<file path="src/rtl/mat_collect_if.sv">
// fixedp: clock/reset plus the scalar-in / matrix-out stream of a fixed-point matrix stage.
// ROWS/COLS here must match the parameters of the attached mat_collect.
interface fixedp #(
  parameter int WIDTH = 16,
  parameter int ROWS  = 2,
  parameter int COLS  = 2
) (
  input logic clk,
  input logic reset
);
  logic                            in_valid;
  logic                            in_ready;
  logic [WIDTH-1:0]                in_data;
  logic                            in_last;
  logic                            out_valid;
  logic                            out_ready;
  logic [ROWS:1][COLS:1][WIDTH-1:0] o;
  logic                            err;

  // Producer/consumer side: feeds scalars, takes matrices.
  modport master (
    input  clk, reset,
    output in_valid, in_data, in_last, out_ready,
    input  in_ready, out_valid, o, err
  );

  // Collector side.
  modport slave (
    input  clk, reset,
    input  in_valid, in_data, in_last, out_ready,
    output in_ready, out_valid, o, err
  );
endinterface

</file>
<file path="src/rtl/mat_collect.sv">
// mat_collect: row-major scalar-to-matrix deserialiser with valid/ready on both sides.
// Optional framing check on in_last enabled by defining MAT_COLLECT_FRAMECHK_EN.
module mat_collect #(
  parameter int ROWS = 2,
  parameter int COLS = 2
) (
  fixedp.slave g
);
  // 1-based indices need enough bits to hold COLS/ROWS themselves.
  localparam int XW = (COLS < 2) ? 1 : $clog2(COLS + 1);
  localparam int YW = (ROWS < 2) ? 1 : $clog2(ROWS + 1);

  typedef enum logic {
    FILL = 1'b0,
    FULL = 1'b1
  } state_t;

  state_t        state, state_n;
  logic [XW-1:0] x, x_n;
  logic [YW-1:0] y, y_n;
  logic          out_valid_n;
  logic          wr_en;
  logic          in_fire;
  logic          out_fire;
  logic          last_col;
  logic          last_row;

  assign g.in_ready = (state == FILL);
  assign in_fire    = g.in_valid && (state == FILL);
  assign out_fire   = g.out_valid && g.out_ready;
  assign last_col   = (x == XW'(COLS));
  assign last_row   = (y == YW'(ROWS));

  always_comb begin
    state_n     = state;
    x_n         = x;
    y_n         = y;
    out_valid_n = g.out_valid;
    wr_en       = 1'b0;
    case (state)
      FILL: begin
        if (in_fire) begin
          wr_en = 1'b1;
          if (!last_col) begin
            x_n = x + XW'(1);
          end else begin
            x_n = XW'(1);
            if (!last_row) begin
              y_n = y + YW'(1);
            end else begin
              y_n         = YW'(1);
              state_n     = FULL;
              out_valid_n = 1'b1;
            end
          end
        end
      end
      FULL: begin
        if (out_fire) begin
          state_n     = FILL;
          out_valid_n = 1'b0;
        end
      end
      default: state_n = FILL;
    endcase
  end

  always_ff @(posedge g.clk) begin
    if (g.reset) begin
      state       <= FILL;
      x           <= XW'(1);
      y           <= YW'(1);
      g.out_valid <= 1'b0;
      g.o         <= '0;
    end else begin
      state       <= state_n;
      x           <= x_n;
      y           <= y_n;
      g.out_valid <= out_valid_n;
      if (wr_en) begin
        g.o[y][x] <= g.in_data;
      end
    end
  end

`ifdef MAT_COLLECT_FRAMECHK_EN
  // in_last must be high on the final element and only there; err is diagnostic and sticky.
  always_ff @(posedge g.clk) begin
    if (g.reset) begin
      g.err <= 1'b0;
    end else if (in_fire && (g.in_last != (last_col && last_row))) begin
      g.err <= 1'b1;
    end
  end
`else
  assign g.err = 1'b0;
`endif

endmodule
</file>
<file path="src/flat_wrapper.sv">
// flat-port wrapper written by rule: the top's interface ports become plain ports
module mat_collect_flat 
#(
  parameter int ROWS = 2,
  parameter int COLS = 2
)
  (clk, reset, g_in_valid, g_in_data, g_in_last, g_out_ready, g_in_ready, g_out_valid, g_o, g_err);
  fixedp #(.ROWS(ROWS), .COLS(COLS)) g_i (.clk(clk), .reset(reset));
  input wire logic clk;
  input wire logic reset;
  input wire logic [$bits(g_i.in_valid)-1:0] g_in_valid;
  input wire logic [$bits(g_i.in_data)-1:0] g_in_data;
  input wire logic [$bits(g_i.in_last)-1:0] g_in_last;
  input wire logic [$bits(g_i.out_ready)-1:0] g_out_ready;
  output wire logic [$bits(g_i.in_ready)-1:0] g_in_ready;
  output wire logic [$bits(g_i.out_valid)-1:0] g_out_valid;
  output wire logic [$bits(g_i.o)-1:0] g_o;
  output wire logic [$bits(g_i.err)-1:0] g_err;
  assign g_i.in_valid = g_in_valid;
  assign g_i.in_data = g_in_data;
  assign g_i.in_last = g_in_last;
  assign g_i.out_ready = g_out_ready;
  assign g_in_ready = g_i.in_ready;
  assign g_out_valid = g_i.out_valid;
  assign g_o = g_i.o;
  assign g_err = g_i.err;
  mat_collect #(.ROWS(ROWS), .COLS(COLS)) u_core (.g(g_i));
endmodule
</file>
<file path="config.mk">
export PLATFORM = asap7
export DESIGN_NAME = mat_collect_flat
export DESIGN_NICKNAME = d
export VERILOG_FILES = /design/src/rtl/mat_collect_if.sv /design/src/rtl/mat_collect.sv /design/src/flat_wrapper.sv
export SDC_FILE = /design/constraint.sdc
export NUM_CORES = 1
export LEC_CHECK = 0
export ABC_AREA = 1
export ABC_CLOCK_PERIOD_IN_PS = 250
export BUFFER_PORTS_ARGS = -buffer_cell BUFx2_ASAP7_75t_R
export CORE_MARGIN = 1
export CORE_UTILIZATION = 56
export CORNER = TC
export DETAILED_ROUTE_END_ITERATION = 8
export PLACE_DENSITY = 0.82
export SYNTH_ARGS = -nofsm -noshare
export SYNTH_HDL_FRONTEND = slang
export SYNTH_SLANG_ARGS = --single-unit
</file>
<file path="constraint.sdc">
# times in ps, capacitances in fF
create_clock -name clk -period 250 [get_ports clk]
set_input_delay 37.5 -clock clk [delete_from_list [all_inputs] [get_ports clk]]
set_output_delay 37.5 -clock clk [all_outputs]
set_load 0.5 [all_outputs]
</file>
==> results of run 1 <==
==> worst paths after layout <==
check | cells past startpoint | to | slack [ps] | startpoint
setup / recovery | 5 | u_core.g.o[15]$_SDFFE_PP0P_ | 12 | u_core.state$_SDFF_PP0_
hold / removal | 3 | u_core.g.o[50]$_SDFFE_PP0P_ | 5 | g_in_data[2]
setup reg to reg | 5 | u_core.g.o[15]$_SDFFE_PP0P_ | 12 | u_core.state$_SDFF_PP0_
hold reg to reg | 3 | u_core.g.o[58]$_SDFFE_PP0P_ | 62 | u_core.g.o[58]$_SDFFE_PP0P_
==> where the power goes <==
group	switching (mW)	internal (mW)	total (mW)
clock	0.115	0.124	0.240
sequential	0.00352	0.339	0.343
combinational	0.0665	0.0305	0.0970
==> stage by stage <==
step	cell area (µm²)	total power, mW	hold WS (ps)	cells
2_1_floorplan	57.5	0.442	56.1	414
3_3_place_gp	63.0	0.453	63.0	542
3_5_place_dp	63.0	0.454	63.5	542
4_1_cts	64.8	0.681	1.68	558
5_1_grt	65.0	0.697	1.62	560
6_report	65.0	0.679	4.58	560
==> routing by layer <==
layer / up-vias / part of all wire (%) / GRT usage [%]
M1: 1455 / - / -
M2: 1987 / 37 / 20.5
M3: 197 / 49 / 18.2
M4: 66 / 8.7 / 2.79
M5: 2 / 5.4 / 3.89
M6: 0 / 0 / 0
M7: - / 0 / 0
==> critical path, delay by kind of cell (launching register included) <==
| family | cells | cell delay, ps |
|---|---|---|
| flip-flops | 1 | 78 |
| AND/OR/NAND/NOR | 2 | 73 |
| buffers and inverters | 1 | 35 |
| AO/OA/AOI/OAI | 2 | 31 |
==> cell usage in the layout, fill, tap and decap left out <==
cell / instances
BUFx4f: 3
NOR2x1: 9
AND2x2: 2
INVx1: 68
OAI21x1: 65
INVx5: 1
NAND2x1: 2
NAND3x1: 64
AOI22x1: 1
NOR2x2: 3
TIELOx1: 1
AO21x1: 2
DFFHQNx1: 70
INVx3: 1
BUFx10: 4
INVx2: 3
NAND2x2: 4
BUFx6f: 17
AOI21x1: 65
OA21x2: 3
BUFx2: 95
BUFx3: 3
==> flip-flops by register name, indices dropped and copies added (netlist names) <==
signal and count:
u_core.g.out_valid 1, u_core.state 1, u_core.y 2, u_core.g.o 64
u_core.x 2
==> cell families (layout without fill, tap and decap cells) <==
kind of cell,Yosys count,count (layout)
buffers and inverters,123,195
flip-flops,70,70
other,1,1
AO/OA/AOI/OAI,136,136
AND/OR/NAND/NOR,84,84
==> area by class of cell <==
type | count | area [µm²] | share of cell area (%)
Timing Repair Buffer | 106 | 9.01 | 13.9
Sequential cell | 70 | 20.4 | 31.4
Clock buffer | 16 | 1.82 | 2.80
Multi-Input combinational cell | 220 | 28.2 | 43.4
Tie cell | 1 | 0.0437 | 0.0673
Tap cell | 74 | 2.16 | 3.32
Inverter | 73 | 3.32 | 5.12
==> results.md, run 1 <==
* Status: finished clean
* Max frequency at 4200 MHz
* Post-route DRC at 0
* Antenna Nets Post-Route at 0
* Pre-Repair DR Iteration Count at 4
* Post-Place Worst Slack at 20.5 ps
* CTS tree: built
* PD cells at 10500 nW/µm²
* Cells resized by post-CTS repair at 0
* Largest net degree at the start of global routing at 34
* Area growth, synth to finish at 13.0%
* Setup CP Type: reg -> reg
* DRT iter0 DRCs at 94
* Post-synthesis compound-gate area fraction at 27.5%
* GRT Total Usage at 9.24%
* Post-synthesis simple-gate area fraction at 21.6%
* Vias per cell at 6.62
* Starting density of the core at 57.0%
* M2 WL at 396 µm
* Top-Level Pins at 88
* Post-synth top cells: 70 x DFFHQNx1, 68 x INVx1, 65 x AOI21x1, 65 x OAI21x1, 64 x NAND3x1
* Top-count cell post-synth: DFFHQNx1
* Top FF cell, synth: DFFHQNx1
* Vias at 3707
* Placer Congestion at 0.547
* Worst IR Drop VDD at 0.00422 V
* First-pass GRT wire length at 1.74 mm
* Remaining global-route overflow at 0
* Largest family of logic cells by synthesized area: compound AO/OA/AOI/OAI gates
* Routed length per instance at 1.93 µm
* Clock root cell: BUFx2
* Period utilization at 95.2%
* Slew Limit Fails at 0
* Synth top area share at 35.5%
* Final wirelength at 1.08 mm
* Port Buffers at 85
* Die X at 12.1 µm
* Filler cells at 551
* CP cell instances: AND2x2 > NAND2x2 > BUFx6f > OAI21x1 > AOI21x1
* Post-Syn Area at 57.5 µm²
* Fraction of the mapped netlist area in adder cells at 0%
* HPWL after DPL at 807 µm
* Final Hold Viols at 0
* Gate count of the mapped netlist at 414
* Mean Syn Cell Area at 0.139 µm²
* Quantity of hold-fixing buffers added after cts at 0
* Max_cap viols at 0
* Final setup viols at 0
* Post-synthesis async set-or-reset flop share at 0%
* Critical Path Start Type: flip-flop
* Final nets at 502
* M3 WL at 532 µm
* Slowest CP cell: DFFHQNx1
* Slew headroom at 64.2%
* Synth top area cells: DFFHQNx1 35%, NAND3x1 18%, AOI21x1 13%
* Seq/Total Area, Yosys at 35.5%
* CORE AREA at 101 µm²
* Rows at 37
* Slowest stage delay, CP at 78 ps
* CTS H-tree depth at 3
* Die Area at 147 µm²
* Setup repair bufs after CTS at 0
* Worst EP required at 298 ps
* CP Max Fanout at 16
* Fin Setup TNS at 0 ps
* Fin util at 64.4%
* Clock Sink Count at 70
* Syn nets at 435
* Yosys warning total at 1
* Final worst slack at 12.1 ps
* Share of post-route cells with drive strength above 1 at 28.6%
* Worst min-delay path class: in -> reg
* Crit end category: flip-flop
* Count of cell types in the netlist at 23
* #FFs+latches synth at 70
* Clock transition at path regs at 36 ps
* # diodes at 0
* DR WL M4 at 94 µm
* XOR/XNOR share of the synthesized area at 0%
* Worst skew pair latency at 64 ps
* Cts bufs inserted at 9
* RSZ-0062 raised after global routing: false
* Vias in the first global route at 3517
* Die Ht at 12.1 µm
* Slew @ Worst Pin at 115 ps
* Lkg Pwr at 59.6 nW
* Post-layout min period at 238 ps
* Longest Clk Path Bufs at 2
* Yosys top cell by area: DFFHQNx1
* WP data arrival at 286 ps
* Worst clock skew at 5.49 ps
Note: power is estimated with default switching activity, not from simulation.
==> inputs of run 2 (changes only) <==
- ABC_AREA: 1 -> unset
- CORE_UTILIZATION: 56 -> 54
- PLACE_DENSITY: 0.82 -> 0.81
==> results.md, run 2 <==
* Status: finished clean
* DRT iter0 DRCs at 76 (-19%)
* First-pass GRT wire length at 1.41 mm (-19%)
* Setup CP Type: reg -> reg
* Pre-Repair DR Iteration Count at 3 (-1)
* Post-Syn Area at 46.2 µm² (-20%)
* Max_cap viols at 0 (unchanged)
* Gate count of the mapped netlist at 307 (-26%)
* Final nets at 412 (-18%)
* Clock transition at path regs at 36 ps (about the same)
* CP Buf/Inv Count at 2 (+1)
* Top sig layer: M5
* Final worst slack at 18.0 ps (+5.87 ps)
* GRT Total Usage at 8.72% (-0.52 points)
* Worst IR Drop VDD at 0.00355 V (-16%)
* Slew Limit Fails at 0 (unchanged)
* Final setup viols at 0 (unchanged)
* Critical Path Start Type: flip-flop
* M3 WL at 418 µm (-21%)
* Die X at 11.2 µm (-7.3%)
* Post-synthesis async set-or-reset flop share at 0% (unchanged)
* Quantity of hold-fixing buffers added after cts at 1 (+1)
* RSZ-0062 raised after global routing: false
* Worst skew pair latency at 64 ps (about the same)
* Longest Clk Path Bufs at 2 (unchanged)
* Most frequent cells in the layout: 96 x BUFx2, 85 x INVx1, 70 x DFFHQNx1
* #FFs+latches synth at 70 (unchanged)
* Slew headroom at 71.9% (+7.7 points)
* Post-layout min period at 232 ps (-5.87 ps)
* # placed instances at 444 (-18%)
* Post-synth top cells: 85 x INVx1, 70 x DFFHQNx1, 65 x AOI221x1
* Seq/Total Area, Yosys at 44.2% (+8.7 points)
* Critical path's top delay family: flip-flops
* Slowest CP cell: DFFHQNx1
* Fin Setup TNS at 0 ps (unchanged)
* Synth top area share at 44.2% (+8.7 points)
* Largest net degree at the start of global routing at 28 (-18%)
* Rows at 33 (-11%)
* CP cell instances: INVx2 > OR5x1 > BUFx6f > AOI221x1
* Syn nets at 328 (-25%)
* Post-route DRC at 0 (unchanged)
* # diodes at 0 (unchanged)
* Clock root cell: BUFx2
* Remaining global-route overflow at 0 (unchanged)
* Biggest registers after layout: u_core.g.o: 64 flops, u_core.x: 2 flops, u_core.y: 2 flops
* PD cells at 12000 nW/µm² (+15%)
* Period utilization at 92.8% (-2.3 points)
* Lkg Pwr at 45.8 nW (-23%)
* Top FF cell, synth: DFFHQNx1
* DR WL M4 at 95 µm (+1.1%)
* Worst min-delay path class: in -> reg
* Setup repair bufs after CTS at 0 (unchanged)
* Antenna Nets Post-Route at 0 (unchanged)
* Final Hold Viols at 0 (unchanged)
* WP data arrival at 281 ps (-5 ps)
* Commonest non-fill, non-tap cell in the layout: BUFx2
* Die Area at 127 µm² (-14%)
* Slew @ Worst Pin at 90.0 ps (-24.6 ps)
* Crit end category: flip-flop
* Total power at 0.655 mW (-3.6%)
* Vias in the first global route at 2971 (-16%)
* Max reg flops at 64 (unchanged)
* Mean Syn Cell Area at 0.150 µm² (+8.3%)
* Most flops, register: u_core.g.o
* Max frequency at 4310 MHz (+2.5%)
* Post-Place Worst Slack at 26.7 ps (+6.20 ps)
* Port Buffers at 85 (unchanged)
* Top-count cell post-synth: INVx1
* Yosys warning total at 1 (unchanged)
* Die Ht at 11.2 µm (-7.3%)
* Count of cell types in the netlist at 23 (unchanged)
* Synth top area cells: DFFHQNx1 44%, AOI221x1 29%, INVx1 8.0%
* Post-Layout Cell Count at 461 (-18%)
* Final wirelength at 879 µm (-19%)
* Yosys top cell by area: DFFHQNx1
* Worst EP required at 299 ps (about the same)
* Area growth, synth to finish at 18.0%
* Slowest stage delay, CP at 88 ps (+10 ps)
* Cells resized by post-CTS repair at 0 (unchanged)
* Worst clock skew at 5.66 ps (+0.170 ps)
* Vias per cell at 6.73 (+1.7%)
* CORE AREA at 81.8 µm² (-19%)
* Clock Sink Count at 70 (unchanged)
* Placer Congestion at 0.524 (-4.3%)
* Starting density of the core at 56.5% (-0.55 points)
* HPWL after DPL at 652 µm (-19%)
* Routed length per instance at 1.91 µm (-1.3%)
* Vias at 3103 (-16%)
* CTS H-tree depth at 3 (unchanged)
* Top-Level Pins at 88 (unchanged)
* Cts bufs inserted at 9 (unchanged)
* CP Max Fanout at 18 (+2)
* M2 WL at 328 µm (-17%)
* CTS tree: built
* Share of post-route cells with drive strength above 1 at 32.7% (+4.1 points)
==> run 2: cell families (layout without fill, tap and decap cells) <==
kind of cell,Yosys count,count (layout),synth area share (%)
buffers and inverters,118,206,15.8
other,1,1,0.0947
flip-flops,70,70,44.2
AO/OA/AOI/OAI,71,71,30.4
XOR/XNOR,1,1,0.347
AND/OR/NAND/NOR,46,46,9.19
==> run 2: area by class of cell <==
type | count | area, µm²
Fill cell | 466 | 27.3
Sequential cell | 70 | 20.4
Multi-Input combinational cell | 118 | 18.4
Timing Repair Buffer | 104 | 8.24
Inverter | 87 | 3.83
Tap cell | 66 | 1.92
Clock buffer | 11 | 1.30
Clock inverter | 4 | 0.321
Tie cell | 1 | 0.0437
==> run 2: per-layer routing <==
layer | global-route usage (%) | vias to the layer above
M7 | 0 | -
M5 | 3.35 | 0
M3 | 16.5 | 169
M4 | 3.74 | 50
M1 | - | 1223
M6 | 0 | 0
M2 | 19.3 | 1661
==> run 2: worst paths after layout <==
path | from | end | slack (ps) | cells after the start
setup reg to reg | u_core.state$_SDFF_PP0_ | u_core.g.o[51]$_SDFFE_PP0P_ | 18 | 4
setup / recovery | u_core.state$_SDFF_PP0_ | u_core.g.o[51]$_SDFFE_PP0P_ | 18 | 4
hold / removal | reset | u_core.state$_SDFF_PP0_ | 10 | 2
hold reg to reg | u_core.g.o[46]$_SDFFE_PP0P_ | u_core.g.o[46]$_SDFFE_PP0P_ | 57 | 1
==> run 2: per-stage QoR <==
| stage | hold WS (ps) | utilization [%] | instance area, µm² |
|---|---|---|---|
| after floorplan | 41.5 | - | 46.2 |
| after detailed placement | 58.0 | 64.5 | 52.8 |
| final | 9.97 | 66.6 | 54.5 |
| after global placement | 57.5 | 64.5 | 52.8 |
| after global routing | 4.94 | 66.6 | 54.5 |
| after CTS | 0.430 | 66.6 | 54.4 |
==> run 2: where the power goes <==
part | internal (mW) | switching (mW) | total [mW]
clock network | 0.0997 | 0.123 | 0.223
logic | 0.0331 | 0.0434 | 0.0765
registers | 0.346 | 0.00930 | 0.355
total | 0.479 | 0.176 | 0.655
==> inputs of run 3 (changes only) <==
- ABC_CLOCK_PERIOD_IN_PS: 250 -> 270
- CORE_UTILIZATION: 54 -> 58
- PLACE_DENSITY: 0.81 -> 0.86
- clock period: 250 -> 270 ps (I/O delays scaled with it)
==> results.md, run 3 (synthesized netlist as in run 2, its figures left out) <==
* CP Buf/Inv Count at 1 (-1)
* Vias at 3213 (+3.5%)
* Status: finished clean
* Critical path's top delay family: flip-flops
* Lkg Pwr at 44.5 nW (-2.9%)
* GRT Total Usage at 9.52% (+0.80 points)
* Placer Congestion at 0.532 (+1.5%)
* Port Buffers at 85 (unchanged)
* Post-route DRC at 0 (unchanged)
* CTS tree: built
* Slew @ Worst Pin at 78.8 ps (-11.2 ps)
* Die Ht at 10.9 µm (-2.9%)
* Fin Setup TNS at 0 ps (unchanged)
* Clock Sink Count at 70 (unchanged)
* WP depth at 3 (-1)
* Reg2Reg Launch Point: u_core.state$_SDFF_PP0_
* Area growth, synth to finish at 16.9%
* First-pass GRT wire length at 1.49 mm (+5.9%)
* Die X at 10.9 µm (-2.9%)
* Crit end category: flip-flop
* Antenna Nets Post-Route at 0 (unchanged)
* RSZ-0062 raised after global routing: false
* Longest Clk Path Bufs at 2 (unchanged)
* # diodes at 0 (unchanged)
* Critical Path Start Type: flip-flop
* M3 WL at 424 µm (+1.4%)
* WHS at 11.0 ps (+0.989 ps)
* Cells resized by post-CTS repair at 0 (unchanged)
* Biggest registers after layout: u_core.g.o: 64 flops, u_core.x: 2 flops, u_core.y: 2 flops
* Clock transition at path regs at 33 ps (-3 ps)
* Starting density of the core at 60.4% (+3.9 points)
* Worst EP required at 323 ps (+24 ps)
* CP startpoint: u_core.state$_SDFF_PP0_
* Worst R2R Path Depth at 3 (-1)
* Total power at 0.582 mW (-11%)
* Hold_sp: g_out_ready
* CP cell instances: AND4x2 > BUFx10 > AOI221x1
* Rows at 32 (-3.0%)
* Max frequency at 4150 MHz (-3.7%)
* CORE AREA at 76.5 µm² (-6.5%)
* Period utilization at 89.2% (-3.6 points)
* Die Area at 119 µm² (-5.7%)
* Slowest CP cell: DFFHQNx1
* Clock root cell: BUFx2
* Final nets at 412 (unchanged)
* Max_cap viols at 0 (unchanged)
* Final setup viols at 0 (unchanged)
* Slew headroom at 75.4% (+3.5 points)
* Vias in the first global route at 3099 (+4.3%)
* Remaining global-route overflow at 0 (unchanged)
* M2 WL at 360 µm (+9.8%)
* Crit path capture: u_core.g.o[32]$_SDFFE_PP0P_
* PD cells at 10800 nW/µm² (-10%)
* Commonest non-fill, non-tap cell in the layout: BUFx2
* Post-layout min period at 241 ps (+8.81 ps)
* DR WL M4 at 85 µm (-11%)
* Most frequent cells in the layout: 96 x BUFx2, 85 x INVx1, 70 x DFFHQNx1
* DRT iter0 DRCs at 46 (-39%)
* Largest net degree at the start of global routing at 27 (-3.6%)
* Slowest stage delay, CP at 87 ps (about the same)
* Final Hold Viols at 0 (unchanged)
* Worst clock skew at 6.40 ps (+0.743 ps)
* Max reg flops at 64 (unchanged)
* CP Max Fanout at 26 (+8)
* Pre-Repair DR Iteration Count at 3 (unchanged)
* Top-Level Pins at 88 (unchanged)
* Setup CP Type: reg -> reg
* Final wirelength at 917 µm (+4.3%)
* Cts bufs inserted at 9 (unchanged)
* Worst skew pair latency at 61 ps (-3 ps)
* Slew Limit Fails at 0 (unchanged)
* HPWL after DPL at 682 µm (+4.5%)
* WP data arrival at 294 ps (+13 ps)
* Capturing point of the worst reg2reg path: u_core.g.o[32]$_SDFFE_PP0P_
* Share of post-route cells with drive strength above 1 at 32.8% (+0.17 points)
* CTS H-tree depth at 3 (unchanged)
* Worst min-delay path class: in -> reg
* Most flops, register: u_core.g.o
* R2R setup slack at 29 ps (+11 ps)
* Worst IR Drop VDD at 0.00281 V (-21%)
* Routed length per instance at 1.99 µm (+4.5%)
* Vias per cell at 6.98 (+3.8%)
==> run 3: cell count changes in the layout (fill, tap and decap cells not counted), sizes merged <==
| cell | delta |
|---|---|
| BUF | +3 |
| INV | -2 |
==> run 3: report_power, final <==
group	total (mW)	leakage (nW)	switching, mW	internal [mW]
Combinational	0.0719	27.5	0.0417	0.0303
Sequential	0.329	15.4	0.00838	0.321
Clock	0.181	1.55	0.106	0.0753
Total	0.582	44.5	0.156	0.426
==> run 3: how the worst min path moves through the flow <==
stage                                      endpoint  slack [ps]  cells past startpoint
detailed placement       u_core.g.o[0]$_SDFFE_PP0P_          58                      1
global route        u_core.g.out_valid$_SDFFE_PP0P_           7                      3
finish              u_core.g.out_valid$_SDFFE_PP0P_          11                      3
global placement        u_core.g.o[41]$_SDFFE_PP0P_          57                      1
CTS                 u_core.g.out_valid$_SDFFE_PP0P_          10                      3
floorplan           u_core.g.out_valid$_SDFFE_PP0P_          45                      1
==> run 3: what timing repair did <==
action | 4_1_cts | 5_1_grt
hold buffers | 1 | 0
setup buffers | 0 | 0
endpoints found under the hold margin | 1 | 0
==> run 3: cell type report <==
type | instances | area (µm²)
fillers | 394 | 22.5
flip-flops and latches | 70 | 20.4
multi-input cells | 118 | 18.4
repair buffers | 104 | 7.96
inverters | 87 | 3.83
well taps | 64 | 1.87
clock buffers | 14 | 1.28
clock inverters | 2 | 0.146
tie cells | 1 | 0.0437
==> run 3: metrics by stage <==
| step | cell area (µm²) | utilization (%) | worst slack (ps) | instances |
|---|---|---|---|---|
| 2_1_floorplan | 46.2 | - | 44.3 | 307 |
| 3_3_place_gp | 52.5 | 68.6 | 40.4 | 443 |
| 3_5_place_dp | 52.5 | 68.6 | 38.7 | 443 |
| 4_1_cts | 54.0 | 70.6 | 33.6 | 460 |
| 5_1_grt | 54.0 | 70.6 | 25.1 | 460 |
| 6_report | 54.0 | 70.6 | 29.2 | 460 |
==> run 3: worst reg2reg max path, stage delays in order, from the launching register on <==
cell and delay [ps]:
DFFHQNx1 87, AND4x2 67, BUFx10 40, AOI221x1 40
==> run 3: layer usage <==
metal	track usage (%)	share of wire [%]	up-vias
M2	21.9	39	1722
M7	0	0	-
M5	4.00	5.0	0
M3	18.0	46	219
M6	0	0	0
M4	2.79	9.3	48
M1	-	-	1224
